File: config.mk
export PLATFORM = ihp-sg13g2
export DESIGN_NAME = axi_rd_slv_ost
export DESIGN_NICKNAME = d
export VERILOG_FILES = /design/src/rtl/axi_rd_slv_ost_pkg.sv /design/src/rtl/axi_rd_ost_fifo.sv /design/src/rtl/axi_rd_slv_ost.sv
export SDC_FILE = /design/constraint.sdc
export NUM_CORES = 1
export LEC_CHECK = 0
export ABC_AREA = 1
export BUFFER_PORTS_ARGS = -buffer_cell sg13g2_buf_2
export CORE_AREA = 24 24 306 309
export DETAILED_ROUTE_END_ITERATION = 16
export DIE_AREA = 0 0 330 333
export GPL_TIMING_DRIVEN = 0
export SETUP_SLACK_MARGIN = 0.2
export SLEW_MARGIN = 20
export SYNTH_ARGS = -nofsm -noshare
export SYNTH_HDL_FRONTEND = slang
export SYNTH_SLANG_ARGS = --single-unit
File: constraint.sdc
create_clock -name clk -period 2.2 [get_ports clk]
set_clock_uncertainty 0.05 [all_clocks]
set_input_delay 0.33 -clock clk [delete_from_list [all_inputs] [get_ports clk]]
set_output_delay 0.33 -clock clk [all_outputs]
set_load 0.01 [all_outputs]
File: src/rtl/axi_rd_slv_ost_pkg.sv
// axi_rd_slv_ost_pkg: bus widths, AXI encodings, AR queue entry and burst address step
package axi_rd_slv_ost_pkg;
    localparam int AXI_ID_WIDTH    = 4;
    localparam int AXI_ADDR_WIDTH  = 32;
    localparam int AXI_LEN_WIDTH   = 8;
    localparam int AXI_SIZE_WIDTH  = 3;
    localparam int AXI_BURST_WIDTH = 2;
    localparam int AXI_DATA_WIDTH  = 64;
    localparam int AXI_RESP_WIDTH  = 2;

    localparam logic [AXI_BURST_WIDTH-1:0] AXI_BURST_FIXED = 2'd0;
    localparam logic [AXI_BURST_WIDTH-1:0] AXI_BURST_INCR  = 2'd1;
    localparam logic [AXI_BURST_WIDTH-1:0] AXI_BURST_WRAP  = 2'd2;

    localparam logic [AXI_RESP_WIDTH-1:0] AXI_RESP_OKAY   = 2'd0;
    localparam logic [AXI_RESP_WIDTH-1:0] AXI_RESP_SLVERR = 2'd2;
    localparam logic [AXI_RESP_WIDTH-1:0] AXI_RESP_DECERR = 2'd3;

    typedef struct packed {
        logic [AXI_ID_WIDTH-1:0]    id;
        logic [AXI_ADDR_WIDTH-1:0]  addr;
        logic [AXI_LEN_WIDTH-1:0]   len;
        logic [AXI_SIZE_WIDTH-1:0]  size;
        logic [AXI_BURST_WIDTH-1:0] burst;
        logic                       dec_miss;
        logic                       bad;
    } ar_entry_t;

    function automatic logic [AXI_ADDR_WIDTH-1:0] next_addr(
        input logic [AXI_ADDR_WIDTH-1:0]  cur,
        input logic [AXI_LEN_WIDTH-1:0]   len,
        input logic [AXI_SIZE_WIDTH-1:0]  size,
        input logic [AXI_BURST_WIDTH-1:0] burst
    );
        logic [AXI_ADDR_WIDTH-1:0] bytes, mask;
        bytes = AXI_ADDR_WIDTH'(1) << size;
        mask  = ((AXI_ADDR_WIDTH'(len) + AXI_ADDR_WIDTH'(1)) << size) - AXI_ADDR_WIDTH'(1);
        return burst == AXI_BURST_INCR ? cur + bytes :
               burst == AXI_BURST_WRAP ? (cur & ~mask) | ((cur + bytes) & mask) : cur;
    endfunction
endpackage

File: src/rtl/axi_rd_ost_fifo.sv
// axi_rd_ost_fifo: synchronous FIFO holding queued AR requests; head is the oldest entry
module axi_rd_ost_fifo #(
    parameter int DEPTH = 4,
    parameter int WIDTH = 8
) (
    input  logic             clk,
    input  logic             rst_n,
    input  logic             push,
    input  logic             pop,
    input  logic [WIDTH-1:0] din,
    output logic             full,
    output logic             empty,
    output logic [WIDTH-1:0] head
);
    localparam int AW = $clog2(DEPTH);

    logic [WIDTH-1:0] mem [DEPTH];
    logic [AW-1:0]    wr_ptr, rd_ptr;
    logic [AW:0]      cnt;
    logic             do_push, do_pop;

    assign full    = cnt == (AW+1)'(DEPTH);
    assign empty   = cnt == '0;
    assign head    = mem[rd_ptr];
    assign do_push = push & ~full;
    assign do_pop  = pop & ~empty;

    always_ff @(posedge clk) begin
        if (do_push) mem[wr_ptr] <= din;
    end

    always_ff @(posedge clk) begin
        if (!rst_n) begin
            wr_ptr <= '0;
            rd_ptr <= '0;
            cnt    <= '0;
        end else begin
            wr_ptr <= wr_ptr + AW'(do_push);
            rd_ptr <= rd_ptr + AW'(do_pop);
            cnt    <= cnt + (AW+1)'(do_push) - (AW+1)'(do_pop);
        end
    end
endmodule

File: src/rtl/axi_rd_slv_ost.sv
// axi_rd_slv_ost: AXI read slave with an outstanding-AR queue, in-order synthetic bursts,
// range decode (DECERR) and error injection (SLVERR)
module axi_rd_slv_ost
    import axi_rd_slv_ost_pkg::*;
#(
    parameter int                        OST_DEPTH  = 4,
    parameter int                        RD_LAT     = 2,
    parameter logic [AXI_ADDR_WIDTH-1:0] BASE_ADDR  = '0,
    parameter logic [AXI_ADDR_WIDTH-1:0] ADDR_RANGE = 'h1000,
    parameter logic [AXI_ID_WIDTH-1:0]   ERR_ID     = '1
) (
    input  logic                       clk,
    input  logic                       rst_n,
    input  logic [AXI_ID_WIDTH-1:0]    axi_slv_arid,
    input  logic [AXI_ADDR_WIDTH-1:0]  axi_slv_araddr,
    input  logic [AXI_LEN_WIDTH-1:0]   axi_slv_arlen,
    input  logic [AXI_SIZE_WIDTH-1:0]  axi_slv_arsize,
    input  logic [AXI_BURST_WIDTH-1:0] axi_slv_arburst,
    input  logic                       axi_slv_arvalid,
    output logic                       axi_slv_arready,
    output logic [AXI_ID_WIDTH-1:0]    axi_slv_rid,
    output logic [AXI_DATA_WIDTH-1:0]  axi_slv_rdata,
    output logic [AXI_RESP_WIDTH-1:0]  axi_slv_rresp,
    output logic                       axi_slv_rlast,
    output logic                       axi_slv_rvalid,
    input  logic                       axi_slv_rready
);
    typedef enum logic [1:0] {IDLE, WAIT, DATA} state_t;

    localparam int          OW   = $clog2(OST_DEPTH) + 1;
    localparam logic [3:0]  LAT0 = 4'(RD_LAT == 0 ? 0 : RD_LAT - 1);
    localparam logic [AXI_SIZE_WIDTH-1:0] MAX_SIZE = AXI_SIZE_WIDTH'($clog2(AXI_DATA_WIDTH / 8));

    state_t                    state, state_nxt;
    ar_entry_t                 ar_in, head, cur, cur_nxt;
    logic [AXI_ADDR_WIDTH-1:0] cur_addr, cur_addr_nxt;
    logic [AXI_LEN_WIDTH:0]    beat, beat_nxt;
    logic [3:0]                lat_cnt, lat_nxt;
    logic [OW-1:0]             ost_cnt;
    logic [AXI_ADDR_WIDTH:0]   win_lo, win_hi, addr_x;
    logic                      rdy_en, full, empty, push, load, last, hs, retire;

    assign win_lo = {1'b0, BASE_ADDR};
    assign win_hi = {1'b0, BASE_ADDR} + {1'b0, ADDR_RANGE};
    assign addr_x = {1'b0, axi_slv_araddr};

    assign ar_in = '{
        id:       axi_slv_arid,
        addr:     axi_slv_araddr,
        len:      axi_slv_arlen,
        size:     axi_slv_arsize,
        burst:    axi_slv_arburst,
        dec_miss: addr_x < win_lo || addr_x >= win_hi,
        bad:      axi_slv_arburst == 2'b11
                  || (axi_slv_arburst == AXI_BURST_WRAP && !(axi_slv_arlen inside {8'd1, 8'd3, 8'd7, 8'd15}))
                  || axi_slv_arsize > MAX_SIZE
    };

    // Outstanding count covers the burst in service too, so a popped entry keeps its slot until retired
    assign axi_slv_arready = rdy_en & ~full & (ost_cnt != OW'(OST_DEPTH));
    assign push            = axi_slv_arvalid & axi_slv_arready;
    assign axi_slv_rvalid  = state == DATA;
    assign last            = beat == {1'b0, cur.len};
    assign hs              = axi_slv_rvalid & axi_slv_rready;
    assign retire          = hs & last;
    assign load            = (state == IDLE || retire) && !empty;

    axi_rd_ost_fifo #(.DEPTH(OST_DEPTH), .WIDTH($bits(ar_entry_t))) u_fifo (
        .clk   (clk),
        .rst_n (rst_n),
        .push  (push),
        .pop   (load),
        .din   (ar_in),
        .full  (full),
        .empty (empty),
        .head  (head)
    );

    always_comb begin
        state_nxt    = state;
        cur_nxt      = cur;
        cur_addr_nxt = cur_addr;
        beat_nxt     = beat;
        lat_nxt      = lat_cnt;
        if (load) begin
            cur_nxt      = head;
            cur_addr_nxt = head.addr;
            beat_nxt     = '0;
            state_nxt    = (head.dec_miss || RD_LAT == 0) ? DATA : WAIT;
            lat_nxt      = LAT0;
        end else if (retire) begin
            state_nxt = IDLE;
        end else if (hs) begin
            beat_nxt     = beat + (AXI_LEN_WIDTH+1)'(1);
            cur_addr_nxt = next_addr(cur_addr, cur.len, cur.size, cur.burst);
            state_nxt    = (cur.dec_miss || RD_LAT == 0) ? DATA : WAIT;
            lat_nxt      = LAT0;
        end else if (state == WAIT) begin
            state_nxt = lat_cnt == '0 ? DATA : WAIT;
            lat_nxt   = lat_cnt - 4'd1;
        end
    end

    always_ff @(posedge clk) begin
        if (!rst_n) begin
            state    <= IDLE;
            cur      <= '0;
            cur_addr <= '0;
            beat     <= '0;
            lat_cnt  <= '0;
            ost_cnt  <= '0;
            rdy_en   <= 1'b0;
        end else begin
            state    <= state_nxt;
            cur      <= cur_nxt;
            cur_addr <= cur_addr_nxt;
            beat     <= beat_nxt;
            lat_cnt  <= lat_nxt;
            ost_cnt  <= ost_cnt + OW'(push) - OW'(retire);
            rdy_en   <= 1'b1;
        end
    end

    assign axi_slv_rid   = axi_slv_rvalid ? cur.id : '0;
    assign axi_slv_rlast = axi_slv_rvalid & last;
    assign axi_slv_rdata = (axi_slv_rvalid && !cur.dec_miss) ? AXI_DATA_WIDTH'({cur.id, cur_addr}) : '0;
    assign axi_slv_rresp = !axi_slv_rvalid              ? AXI_RESP_OKAY   :
                           cur.dec_miss                 ? AXI_RESP_DECERR :
                           cur.bad                      ? AXI_RESP_SLVERR :
                           (cur.id == ERR_ID && last)   ? AXI_RESP_SLVERR : AXI_RESP_OKAY;
endmodule

* Yosys cells after proc, flatten, opt, wreduce, memory -nomap -nowiden
Memory sizes are Yosys's and may differ from the RTL's. A register that Yosys moved wholly into a read port is not among the register bits.
Index checks and enable logic that the tools add are counted.
** Storage, ports and cells
- Output and inout port bits :: 73
- Bits in registers :: 77
- Bits in writable memories :: 204
- Bits of input ports :: 53
- Memories :: 1
** Operators by class
- Order comparisons :: 3
- Add/subtract/negate cells :: 11
- Shift-type cells :: 2
- Bitwise gates (word level) :: 16
- Reductions and logical operators :: 25
- Multiplexer cells :: 26
- Equality and inequality tests :: 15
** Memory list
- u_fifo.mem :: words 4, bits a word 51, read ports 1, clocked after memory_dff 1, write ports 1, RTL line axi_rd_ost_fifo.sv:17 : logic [WIDTH-1:0] mem [DEPTH];
** Operator list (number)
- 32-bit two-way mux :: 5
- 32-bit AND :: 2
- 36-bit two-way mux :: 1
- 32-bit adder :: 1
- 32-bit by 13-bit >= comparator with 1-bit output (second input constant) :: 1
- 32-bit by 1-bit < comparator with 1-bit output (second input constant) :: 1
- 32-bit inverter :: 1
- 32-bit bitwise OR :: 1
- 1-bit by 3-bit left shift with 32-bit output (first input constant) :: 1
- 9-bit by 3-bit left shift with 32-bit output :: 1
- 32-bit by 1-bit subtractor with 32-bit output (second input constant) :: 1
- 2-bit two-way mux :: 12
- 4-bit two-way mux :: 3
- 8-bit by 1-bit adder with 9-bit output (second input constant) :: 1
- 9-bit by 1-bit adder with 9-bit output (second input constant) :: 1
- 9-bit by 8-bit == test with 1-bit output :: 1
- 1-bit AND :: 8
- 2-bit == test (second input constant) :: 4
- 8-bit by 1-bit == test with 1-bit output (second input constant) :: 1
- 8-bit by 2-bit == test with 1-bit output (second input constant) :: 1
- 8-bit by 3-bit == test with 1-bit output (second input constant) :: 1
- 8-bit by 4-bit == test with 1-bit output (second input constant) :: 1
- 4-bit nonzero test :: 2
- 3-bit by 1-bit adder with 3-bit output :: 2
- 22 further kinds :: 44

* Longest topological paths before layout
Gate-level depths: netlist of the first run.
- Depth in word-level cells :: 11
- Depth in mapped cells :: 22

* Modules after synthesis
A second synthesis of the first run with hierarchy kept.
** Unflattened totals
- Cells, all modules :: 1897
- Area, all modules :: 28333.4 µm²
** By module, submodules not included
- axi_rd_ost_fifo :: cells each 1057, instances 1, area each 18187.4 µm²
- axi_rd_slv_ost :: cells each 840, instances 1, area each 10145.9 µm²

* Least setup slack after synthesis of the first run
No wires, ideal clock.
- Path type :: flip-flop to flip-flop
- Start point :: register cur[6] in the netlist's numbering
- End point :: register cur_addr[30]
- Required time :: 2.028 ns
- Arrival :: 1.921 ns
- Cell stages (with the launch flop) :: 20
- Setup slack :: 0.107 ns
- Buffers on the path :: 1
- Library setup time :: 0.122 ns
- Cells stage by stage :: dfrbpq_1 buf_16 nor3_2 nand2_2 o21ai_1 nand3_1 nand2_2 nand2_2 nand2_2 nand3_1 nand2_2 nand2_2 nand2_2 nand4_1 nor3_2 nand2_2 nor2b_2 a21oi_2 nand3b_1 a21oi_2
** On the way
- Longest elaborated chain between the ends :: 10
- Elaborated cells on any way between the ends :: 13
- Those cells by class :: 2 x add/sub; 2 x shift; 5 x mux; 4 x bitwise
** RTL lines
- start, declared :: RTL line axi_rd_slv_ost.sv:35 : ar_entry_t ar_in, head, cur, cur_nxt;
- start signal, assigned :: RTL line axi_rd_slv_ost.sv:115 : cur <= cur_nxt;
- 9-bit by 3-bit left shift with 32-bit output :: RTL line axi_rd_slv_ost_pkg.sv:37 : mask = ((AXI_ADDR_WIDTH'(len) + AXI_ADDR_WIDTH'(1)) << size) - AXI_ADDR_WIDTH'(1);
- 32-bit by 1-bit subtractor with 32-bit output :: RTL line axi_rd_slv_ost_pkg.sv:37
- 32-bit inverter :: RTL line axi_rd_slv_ost_pkg.sv:39 : burst == AXI_BURST_WRAP ? (cur & ~mask) | ((cur + bytes) & mask) : cur;
- 32-bit AND :: RTL line axi_rd_slv_ost_pkg.sv:39
- 32-bit bitwise OR :: RTL line axi_rd_slv_ost_pkg.sv:39
- 32-bit two-way mux :: RTL line axi_rd_slv_ost_pkg.sv:39
- 32-bit two-way mux * :: RTL line axi_rd_slv_ost_pkg.sv:38 : return burst == AXI_BURST_INCR ? cur + bytes :
- 32-bit two-way mux * :: RTL line axi_rd_slv_ost.sv:93 : end else if (hs) begin
- 32-bit two-way mux * :: RTL line axi_rd_slv_ost.sv:91 : end else if (retire) begin
- 32-bit two-way mux * :: RTL line axi_rd_slv_ost.sv:85 : if (load) begin
- end signal, assigned :: RTL line axi_rd_slv_ost.sv:116 : cur_addr <= cur_addr_nxt;
- end, declared :: RTL line axi_rd_slv_ost.sv:36 : logic [AXI_ADDR_WIDTH-1:0] cur_addr, cur_addr_nxt;
Every way passes the cells marked *; elsewhere a longest branch is shown, timed or not. The select of a mux whose other input is x is not followed.
A chain may end at the register's enable or synchronous reset.

* Worst setup path in the final report of the first run
- Start point :: register cur[7] in the netlist's numbering
- End point :: register ost_cnt[1]
** On the way
- Longest elaborated chain between the ends :: 3
** RTL lines
- 9-bit by 8-bit == test with 1-bit output :: RTL line axi_rd_slv_ost.sv:63 : assign last = beat == {1'b0, cur.len};
- 1-bit AND :: RTL line axi_rd_slv_ost.sv:65 : assign retire = hs & last;
- 3-bit by 1-bit subtractor with 3-bit output :: RTL line axi_rd_slv_ost.sv:119 : ost_cnt <= ost_cnt + OW'(push) - OW'(retire);
- end signal, assigned :: RTL line axi_rd_slv_ost.sv:119
- end, declared :: RTL line axi_rd_slv_ost.sv:39 : logic [OW-1:0] ost_cnt;
Every way passes these cells.

==> flow_summary.ini, run 1 <==
[hold_path]
whs_path_depth = 1
hold_path.class = input port to register

[detailed_routing]
drc = 0
first_pass_iters = 5
via_per_inst = 5.98
wl_um = 82500
ant_nets = 0
wire_per_inst_um = 31.0
vias = 15903
drtIter0Drc = 1280

[global_route]
antenna_found_initial = 0
grtUsageTotal = 0.0930
grt_first_pass_wirelength_um = 116000
grt_pass1_vias = 15082
grt_max_degree = 9
grt_overflow_total = 0

[setup_path]
critical_path.max_stage_delay_ps = 180
crit_path_max_fanout = 5
cp.required_ps = 2290
cp.arrival_ps = 2700
critical_path.most_common_cell = buf_1
cp-end-kind = register
reg2reg_depth = 28
slowest_stage = dfrbpq_1
worstSetupStartpointType = register
critPathKind = register to register

[placed_design]
dpl_worst_slack_ps = -1100
dp_hpwl_um = 60700
numPortBuffers = 96
placedCellCount = 2415
gp_congestion = 0.490

[synth]
ys.flop_type = dfrbpq_1
synthTopCellsByArea = dfrbpq_1 (50%), o21ai_1 (8.7%), nand2_1 (7.5%), a21oi_1 (7.1%), inv_1 (4.7%)
post-synth-top-count-cell = nand2_1
syn_inst = 1902
avgSynthCellArea_sq_um = 14.4
synth_common_cells = nand2_1 (284), dfrbpq_1 (281), o21ai_1 (265)
yosysWarningCount = 1
syn_area_sq_um = 27500
synth_cell_types = 36
synth_largest_area_cell = dfrbpq_1
synth_top_area_share = 0.501
yosysSeqAreaShare = 0.501
ys_seq_elements = 281

[final_layout]
final_util = 0.471
diodes = 0
nets = 2710
areaGrowthSynthToFinish_pct = 35.0
final_cells = 2661
fillerInstances = 4592
drive_above_1_share = 0.156

[floorplan]
rows = 74
die_h_um = 333
n_tap_cell = 0
initial_core_util = 0.349
die_w_um = 330
core_region_area_sq_um = 78800
die_area_sq_um = 110000
io_pins = 126

[sta]
finalMaxSlewViolations = 0
worst_slack_ps = -412
grt_setup_unrepaired = true
relSlewSlack = 0.813
fin_crit_sh = 1.19
setup_viol = 39
finalHoldViolations = 0
finalCriticalPeriod_ps = 2610
timing.fmax_mhz = 383
tightest_slew_ps = 469
holdWs_ps = 119
drv_fanout = 0

[power_and_ir_drop]
ir_drop_mv = 10.3
power.density_nw_per_um2 = 645
p_leak_nw = 2850

[clock_network]
cts_tree = done
root_buffer = buf_16
cts.clk_slew.worst_paths_ps = 20
cts.sinks = 281
numCtsBuffers = 45
htreeDepth = 3
clock_latency_ps = 270
cts_buffer_depth = 3

[run]
drv_cap = 0

[status]
status = complete, but fails checks
violations = setup timing
## area by class of cell
type | count | area [sq um] | share of cell area
clock buffers | 50 | 2270 | 0.0611
flip-flops and latches | 281 | 13800 | 0.371
inverters | 243 | 1390 | 0.0374
clock inverters | 1 | 5.44 | 0.000147
plain buffers | 146 | 1570 | 0.0424
tie cells | 309 | 2240 | 0.0604
multi-input cells | 1230 | 11600 | 0.313
repair buffers | 401 | 4250 | 0.115
## kinds of logic (layout without fill, tap and decap cells)
family | Yosys count | in the layout | share of synthesized area
XOR/XNOR | 20 | 20 | 0.0106
flip-flops | 281 | 281 | 0.501
AND/OR/NAND/NOR | 627 | 627 | 0.181
AO/OA/AOI/OAI | 533 | 533 | 0.182
buffers and inverters | 389 | 841 | 0.0913
multiplexers | 50 | 50 | 0.0330
other | 2 | 309 | 0.000528
## layer usage
layer / track usage / vias to the layer above / routed length, um
Metal1: - / 7665 / -
Metal2: 0.230 / 7290 / 40600
Metal3: 0.143 / 925 / 34500
Metal4: 0.00758 / 23 / 7250
Metal5: 0 / - / 178
## critical path: cells and delay by family, from the launching register on
kind          cells  cell delay, ps
buf+inv          20            1450
simple gates      6             580
xor+xnor          2             240
flops             1             180
## power by group
part	internal, mW	switching (mW)
registers	9.19	0.532
logic	4.15	5.10
clock network	3.31	1.65
## sequential cells by signal, indices dropped and copies added, names as in the netlist
register	count
ost_cnt	3
u_fifo.rd_ptr	2
u_fifo.cnt	3
cur_addr	32
beat	9
u_fifo.mem	204
lat_cnt	4
state	2
rdy_en	1
u_fifo.wr_ptr	2
cur	19
## layout by cell type, fill, tap and decap left out, types with 9 or more instances in the layout
master,netlist,routed
buf_1,132,305
tiehi,1,281
dfrbpq_1,281,276
nand2_1,284,265
o21ai_1,265,265
inv_1,238,228
a21oi_1,215,185
buf_2,9,173
nor2_1,172,152
buf_16,1,76
nand3_1,60,60
mux2_1,50,50
a21oi_2,3,33
nand2_2,9,28
tielo,1,28
a22oi_1,27,27
buf_8,3,26
nor2_2,4,24
nor3_1,34,21
buf_4,1,17
nor3_2,3,16
xnor2_1,16,16
nand2b_1,14,14
a221oi_1,13,13
inv_2,3,12
nor2b_1,12,12
nand4_1,11,11
a21o_1,10,10
nand3b_1,9,9
## what timing repair did
action | 4_1_cts | 5_1_grt
setup endpoints to repair | 248 | 249
hold endpoints to repair | 0 | 0
pin swaps | 55 | 40
setup buffers | 161 | 34
gates resized for setup | 208 | 134
hold buffers | 0 | 0
## stage by stage
stage                     total power [mW]  area [sq um]  setup TNS [ps]
after floorplan                       13.5         29700               0
after global placement                15.4         30600          -12010
after detailed placement              15.9         31400          -46740
after CTS                             22.4         35900           -1960
after global routing                  24.9         37100          -16350
final                                 23.9         37100          -10210
## final timing paths
| path | start | endpoint | slack, ps |
|---|---|---|---|
| worst min-delay path | rst_n | rdy_en | 120 |
| worst max-delay path | cur[7] | ost_cnt[1] | -410 |
| worst max register to register | cur[7] | ost_cnt[1] | -410 |
| worst min register to register | u_fifo.mem[3][24] | u_fifo.mem[3][24] | 250 |
(Power assumes the default switching activity.)
==> inputs of run 2 (changes only) <==
- CORE_AREA: 24 24 306 309 -> 24 24 251 254
- DIE_AREA: 0 0 330 333 -> 0 0 275 278
- PLACE_DENSITY: not set -> 0.77
==> run 2 against run 1 <==
- the run still ends with setup timing unresolved
- hold slack got worse by 39 ps
- global-route usage rose by 3.5 points
- critical path depth rose by 1
- clock power fell by 7.9%
- total power fell by 0.18%
- die area fell by 30%
- largest power group unchanged
- count of clock-buffer cells in the layout did not move
- first-iteration DRC count rose by 17%
- sequential share of layout area rose by 0.56 points
- setup slack got worse by 38 ps
==> flow_summary.ini, run 2 (synthesized netlist as in run 1, its figures left out) <==
[status]
status = complete, but fails checks
violations = setup timing

[final_layout]
fillerInstances = 2285
regArea_sq_um = 13800
multi_input_area_sq_um = 11600
drive_above_1_share = 0.149
final_cells = 2597
nets = 2646
diodes = 0
areaGrowthSynthToFinish_pct = 33.0
final_cell_mix = tiehi (281), dfrbpq_1 (277), nand2_1 (271)
largest_register_ff_count = 204
largest_register = u_fifo.mem
final_common_cell = tiehi
top_regs = u_fifo.mem (204), cur_addr (32), cur (19)

[global_route]
grtUsageTotal = 0.128
grt_first_pass_wirelength_um = 113000
grt_pass1_vias = 15080
grt_overflow_total = 0
antenna_found_initial = 0
grt_max_degree = 9

[floorplan]
die_h_um = 278
die_w_um = 275
initial_core_util = 0.535
rows = 60
io_pins = 126
die_area_sq_um = 76500
n_tap_cell = 0
core_region_area_sq_um = 51400

[detailed_routing]
ant_nets = 0
wire_per_inst_um = 30.7
dr_wl_metal4_um = 9290
drtIter0Drc = 1498
first_pass_iters = 5
via_per_inst = 6.20
drc = 0
wl_um = 79800
vias = 16094
wl_metal3_um = 33200
wl_metal2_um = 36900

[clock_network]
root_buffer = buf_8
cts.clk_slew.worst_paths_ps = 30
clock_latency_ps = 310
htreeDepth = 3
numCtsBuffers = 45
cts_buffer_depth = 3
cts.sinks = 281
cts_tree = done

[placed_design]
dp_hpwl_um = 56900
numPortBuffers = 96
gp_congestion = 0.531
placedCellCount = 2415
dpl_worst_slack_ps = -1020

[sta]
finalCriticalPeriod_ps = 2650
tightest_slew_ps = 462
grt_setup_unrepaired = true
finalHoldViolations = 0
finalSetupTns_ps = -10300
drv_fanout = 0
fin_crit_sh = 1.20
finalMaxSlewViolations = 0
setup_viol = 35
relSlewSlack = 0.816
timing.fmax_mhz = 377
worst_slack_ps = -450

[setup_path]
cp_num_buf_inv = 20
cp.arrival_ps = 2770
critical-path-top-delay-family = buffers and inverters
critical_path.max_stage_delay_ps = 180
critical_path.most_common_cell = buf_1
crit_path_max_fanout = 4
critPathKind = register to register
slowest_stage = dfrbpq_1
cp-end-kind = register
cp.required_ps = 2320
worstSetupStartpointType = register

[power_and_ir_drop]
p_leak_nw = 1210
power.density_nw_per_um2 = 654
ir_drop_mv = 14.6

[hold_path]
hold_path.class = input port to register

[run]
drv_cap = 0
==> run 2: changes by cell type in the layout (fill, tap and decap cells not counted), moves of 4 or more <==
cell and delta:
nand2_2 -6, buf_2 -26, nor2_2 +6, nand2_1 +6
buf_1 -37, nor2_1 -6, buf_4 -4, buf_8 +6
==> run 2: final cells by class <==
| cell class | count | area share |
|---|---|---|
| Clock buffer | 50 | 0.0567 |
| Sequential cell | 281 | 0.377 |
| Multi-Input combinational cell | 1230 | 0.318 |
| Timing Repair Buffer | 337 | 0.104 |
| Tie cell | 309 | 0.0614 |
| Inverter | 243 | 0.0376 |
| Buffer | 146 | 0.0453 |
| Clock inverter | 1 | 0.000149 |
==> run 2: repair_timing <==
action                                  4_1_cts  5_1_grt
hold buffers                                  0        0
pin swaps                                    46       30
endpoints found under the setup margin      196      207
gates resized for setup                     200      120
gates cloned                                  0        0
setup buffers                               105       26
==> run 2: through the flow <==
| step | total power [mW] | area (sq um) | hold slack [ps] | util |
|---|---|---|---|---|
| after floorplan | 13.5 | 29700 | 228 | - |
| after global placement | 15.3 | 30600 | 240 | 0.595 |
| after detailed placement | 15.8 | 31400 | 240 | 0.611 |
| after CTS | 22.2 | 35400 | 54.1 | 0.689 |
| after global routing | 24.8 | 36500 | 36.3 | 0.711 |
| final | 23.9 | 36500 | 79.9 | 0.711 |
==> run 2: power breakdown <==
group	switching (mW)	total, mW	internal, mW
logic	5.23	9.58	4.35
registers	0.557	9.75	9.19
clock network	1.57	4.57	3.00
==> run 2: path summary, 6_finish.rpt <==
path | from | to | slack, ps | cells past startpoint
setup reg to reg | cur[7] | u_fifo.cnt[1] | -450 | 29
setup / recovery | cur[7] | u_fifo.cnt[1] | -450 | 29
hold reg to reg | u_fifo.mem[1][26] | u_fifo.mem[1][26] | 250 | 2
hold / removal | rst_n | rdy_en | 80 | 1
==> run 2: layer usage <==
layer	vias up	global-route usage	share of wire
Metal1	7534	-	-
Metal2	7328	0.317	0.46
Metal3	1178	0.198	0.42
Metal4	54	0.0133	0.12
Metal5	-	0.000134	0.0046
==> inputs of run 3 (changes only) <==
- CORE_AREA: 24 24 251 254 -> 24 24 240 243
- DIE_AREA: 0 0 275 278 -> 0 0 264 267
- PLACE_DENSITY: 0.77 -> 0.81
- clock period: 2.2 -> 3.15 ns (I/O delays scaled with it)
==> run 3 against run 2 <==
- the flow now finishes without violations
- non-clock buffer count decreased by 128
- critical path type unchanged
- wire length decreased by 11%
- largest cell class unchanged
- sequential share of layout area increased by 3.4 points
- global-route usage increased by 0.27 points
==> flow_summary.ini, run 3 (synthesized netlist as in run 1, its figures left out) <==
[sta]
worst_slack_ps = 407
finalHoldViolations = 0
relSlewSlack = 0.849
finalSetupTns_ps = 0
tightest_slew_ps = 378
timing.fmax_mhz = 365
holdWs_ps = 225
drv_fanout = 0
fin_crit_sh = 0.871
finalMaxSlewViolations = 0
grt_setup_unrepaired = false
setup_viol = 0
finalCriticalPeriod_ps = 2740

[global_route]
antenna_found_initial = 0
grt_max_degree = 9
grt_pass1_vias = 14531
grtUsageTotal = 0.131
grt_overflow_total = 0
grt_first_pass_wirelength_um = 106000

[clock_network]
root_buffer = buf_8
numCtsBuffers = 45
clock_latency_ps = 310
hold_buffers = 0
cts_tree = done
cts.clk_slew.worst_paths_ps = 30
cts_buffer_depth = 3
htreeDepth = 3
cts.sinks = 281

[final_layout]
drive_above_1_share = 0.0790
final_cell_mix = nand2_1 (284), dfrbpq_1 (281), tiehi (281)
fillerInstances = 2185
final_util = 0.720
top_regs = u_fifo.mem (204), cur_addr (32), cur (19)
diodes = 0
largest_register_ff_count = 204
nets = 2518
areaGrowthSynthToFinish_pct = 22.0
final_common_cell = nand2_1
largest_register = u_fifo.mem

[floorplan]
die_area_sq_um = 70500
core_region_area_sq_um = 46500
rows = 57
n_tap_cell = 0
die_w_um = 264
initial_core_util = 0.590
io_pins = 126
die_h_um = 267

[detailed_routing]
ant_nets = 0
drc = 0
wl_um = 71300
via_per_inst = 6.10
vias = 15049
wire_per_inst_um = 28.9
drtIter0Drc = 1193
first_pass_iters = 5

[power_and_ir_drop]
p_clk_frac = 0.221
p_seq_frac = 0.471
p_total_mw = 14.4
switching_share = 0.306
power_switching_mw = 4.42
p_leak_nw = 1010
ir_drop_mv = 10.2
intPower_mw = 10.0
power.density_nw_per_um2 = 430
pwr-share-comb = 0.307

[placed_design]
dp_hpwl_um = 56500
dpl_worst_slack_ps = -203
numPortBuffers = 96
gp_congestion = 0.566

[setup_path]
cp.required_ps = 3280
worstSetupStartpointType = register
critPathKind = register to register
cp-end-kind = register
critical_path.max_stage_delay_ps = 260
crit_path_max_fanout = 8
slowest_stage = nor3_2
cp.arrival_ps = 2870
critical_path.most_common_cell = nand2_2
path_cells = buf_8 > buf_1 > inv_4 > nor3_1 > xnor2_1 > nand3_1 > nand2_2 > nand2_2 > nand2_2 > nand3_1 > nand2_2 > nand2_2 > nand2_2 > nand4_1 > nor3_2 > nand2_2 > nor2b_2 > a21oi_2 > nand3b_1 > a21oi_2

[run]
drv_cap = 0

[hold_path]
hold_path.class = input port to register

[status]
status = finished clean
==> run 3: changes by cell type in the layout (fill, tap and decap cells not counted), moves of 20 or more <==
| cell | before | now |
|---|---|---|
| nor2_1 | 146 | 171 |
| a21oi_2 | 36 | 3 |
| nor2_2 | 30 | 5 |
| buf_1 | 268 | 238 |
| a21oi_1 | 182 | 215 |
| buf_8 | 32 | 12 |
| buf_16 | 73 | 42 |
| buf_2 | 147 | 108 |
==> run 3: cell type report <==
type	count	area, sq um	area share
Sequential cell	281	13800	0.411
Multi-Input combinational cell	1230	11200	0.334
Tie cell	309	2240	0.0669
Clock buffer	50	2070	0.0618
Timing Repair Buffer	209	1720	0.0514
Inverter	243	1340	0.0400
Buffer	146	1170	0.0350
Clock inverter	1	5.44	0.000162
==> run 3: final timing paths <==
path,startpoint,end,slack (ps),cells past startpoint
max,cur[5],cur_addr[30],410,20
min reg2reg,u_fifo.mem[3][33],u_fifo.mem[3][33],250,2
max reg2reg,cur[5],cur_addr[30],410,20
min,rst_n,rdy_en,230,1
==> run 3: layer usage <==
metal | wire length (um) | up-vias | track usage | share of wire
Metal1 | - | 7276 | - | -
Metal2 | 33300 | 6889 | 0.319 | 0.47
Metal3 | 31600 | 856 | 0.208 | 0.44
Metal4 | 6010 | 28 | 0.00787 | 0.084
Metal5 | 356 | - | 0.000837 | 0.0050
==> run 3: critical path, delay by kind of cell (launching register included) <==
kind	cells	cell delay [ps]
xor gates and xnor gates	1	200
and+or+nand+nor	14	1660
buffers and inverters	3	340
AOI/OAI and AO/OA	2	150
DFF	1	210
==> run 3: repair_timing <==
item,4_1_cts,5_1_grt
pin swaps,1,3
gates resized for setup,8,6
setup buffers,0,3
endpoints found under the setup margin,32,27
==> run 3: per-stage QoR <==
stage / instances / cell area [sq um]
detailed placement: 2415 / 31400
global placement: 2305 / 30600
floorplan: 2209 / 29700
finish: 2469 / 33500
CTS: 2466 / 33500
global route: 2469 / 33500
==> run 3: power by group through the flow <==
stage	combinational, mW	clock [mW]	sequential, mW
after floorplan	2.73	0	6.69
after global placement	3.86	0	6.78
after detailed placement	4.24	0	6.83
after CTS	4.31	3.18	6.79
after global routing	4.87	3.30	6.87
final	4.43	3.19	6.80
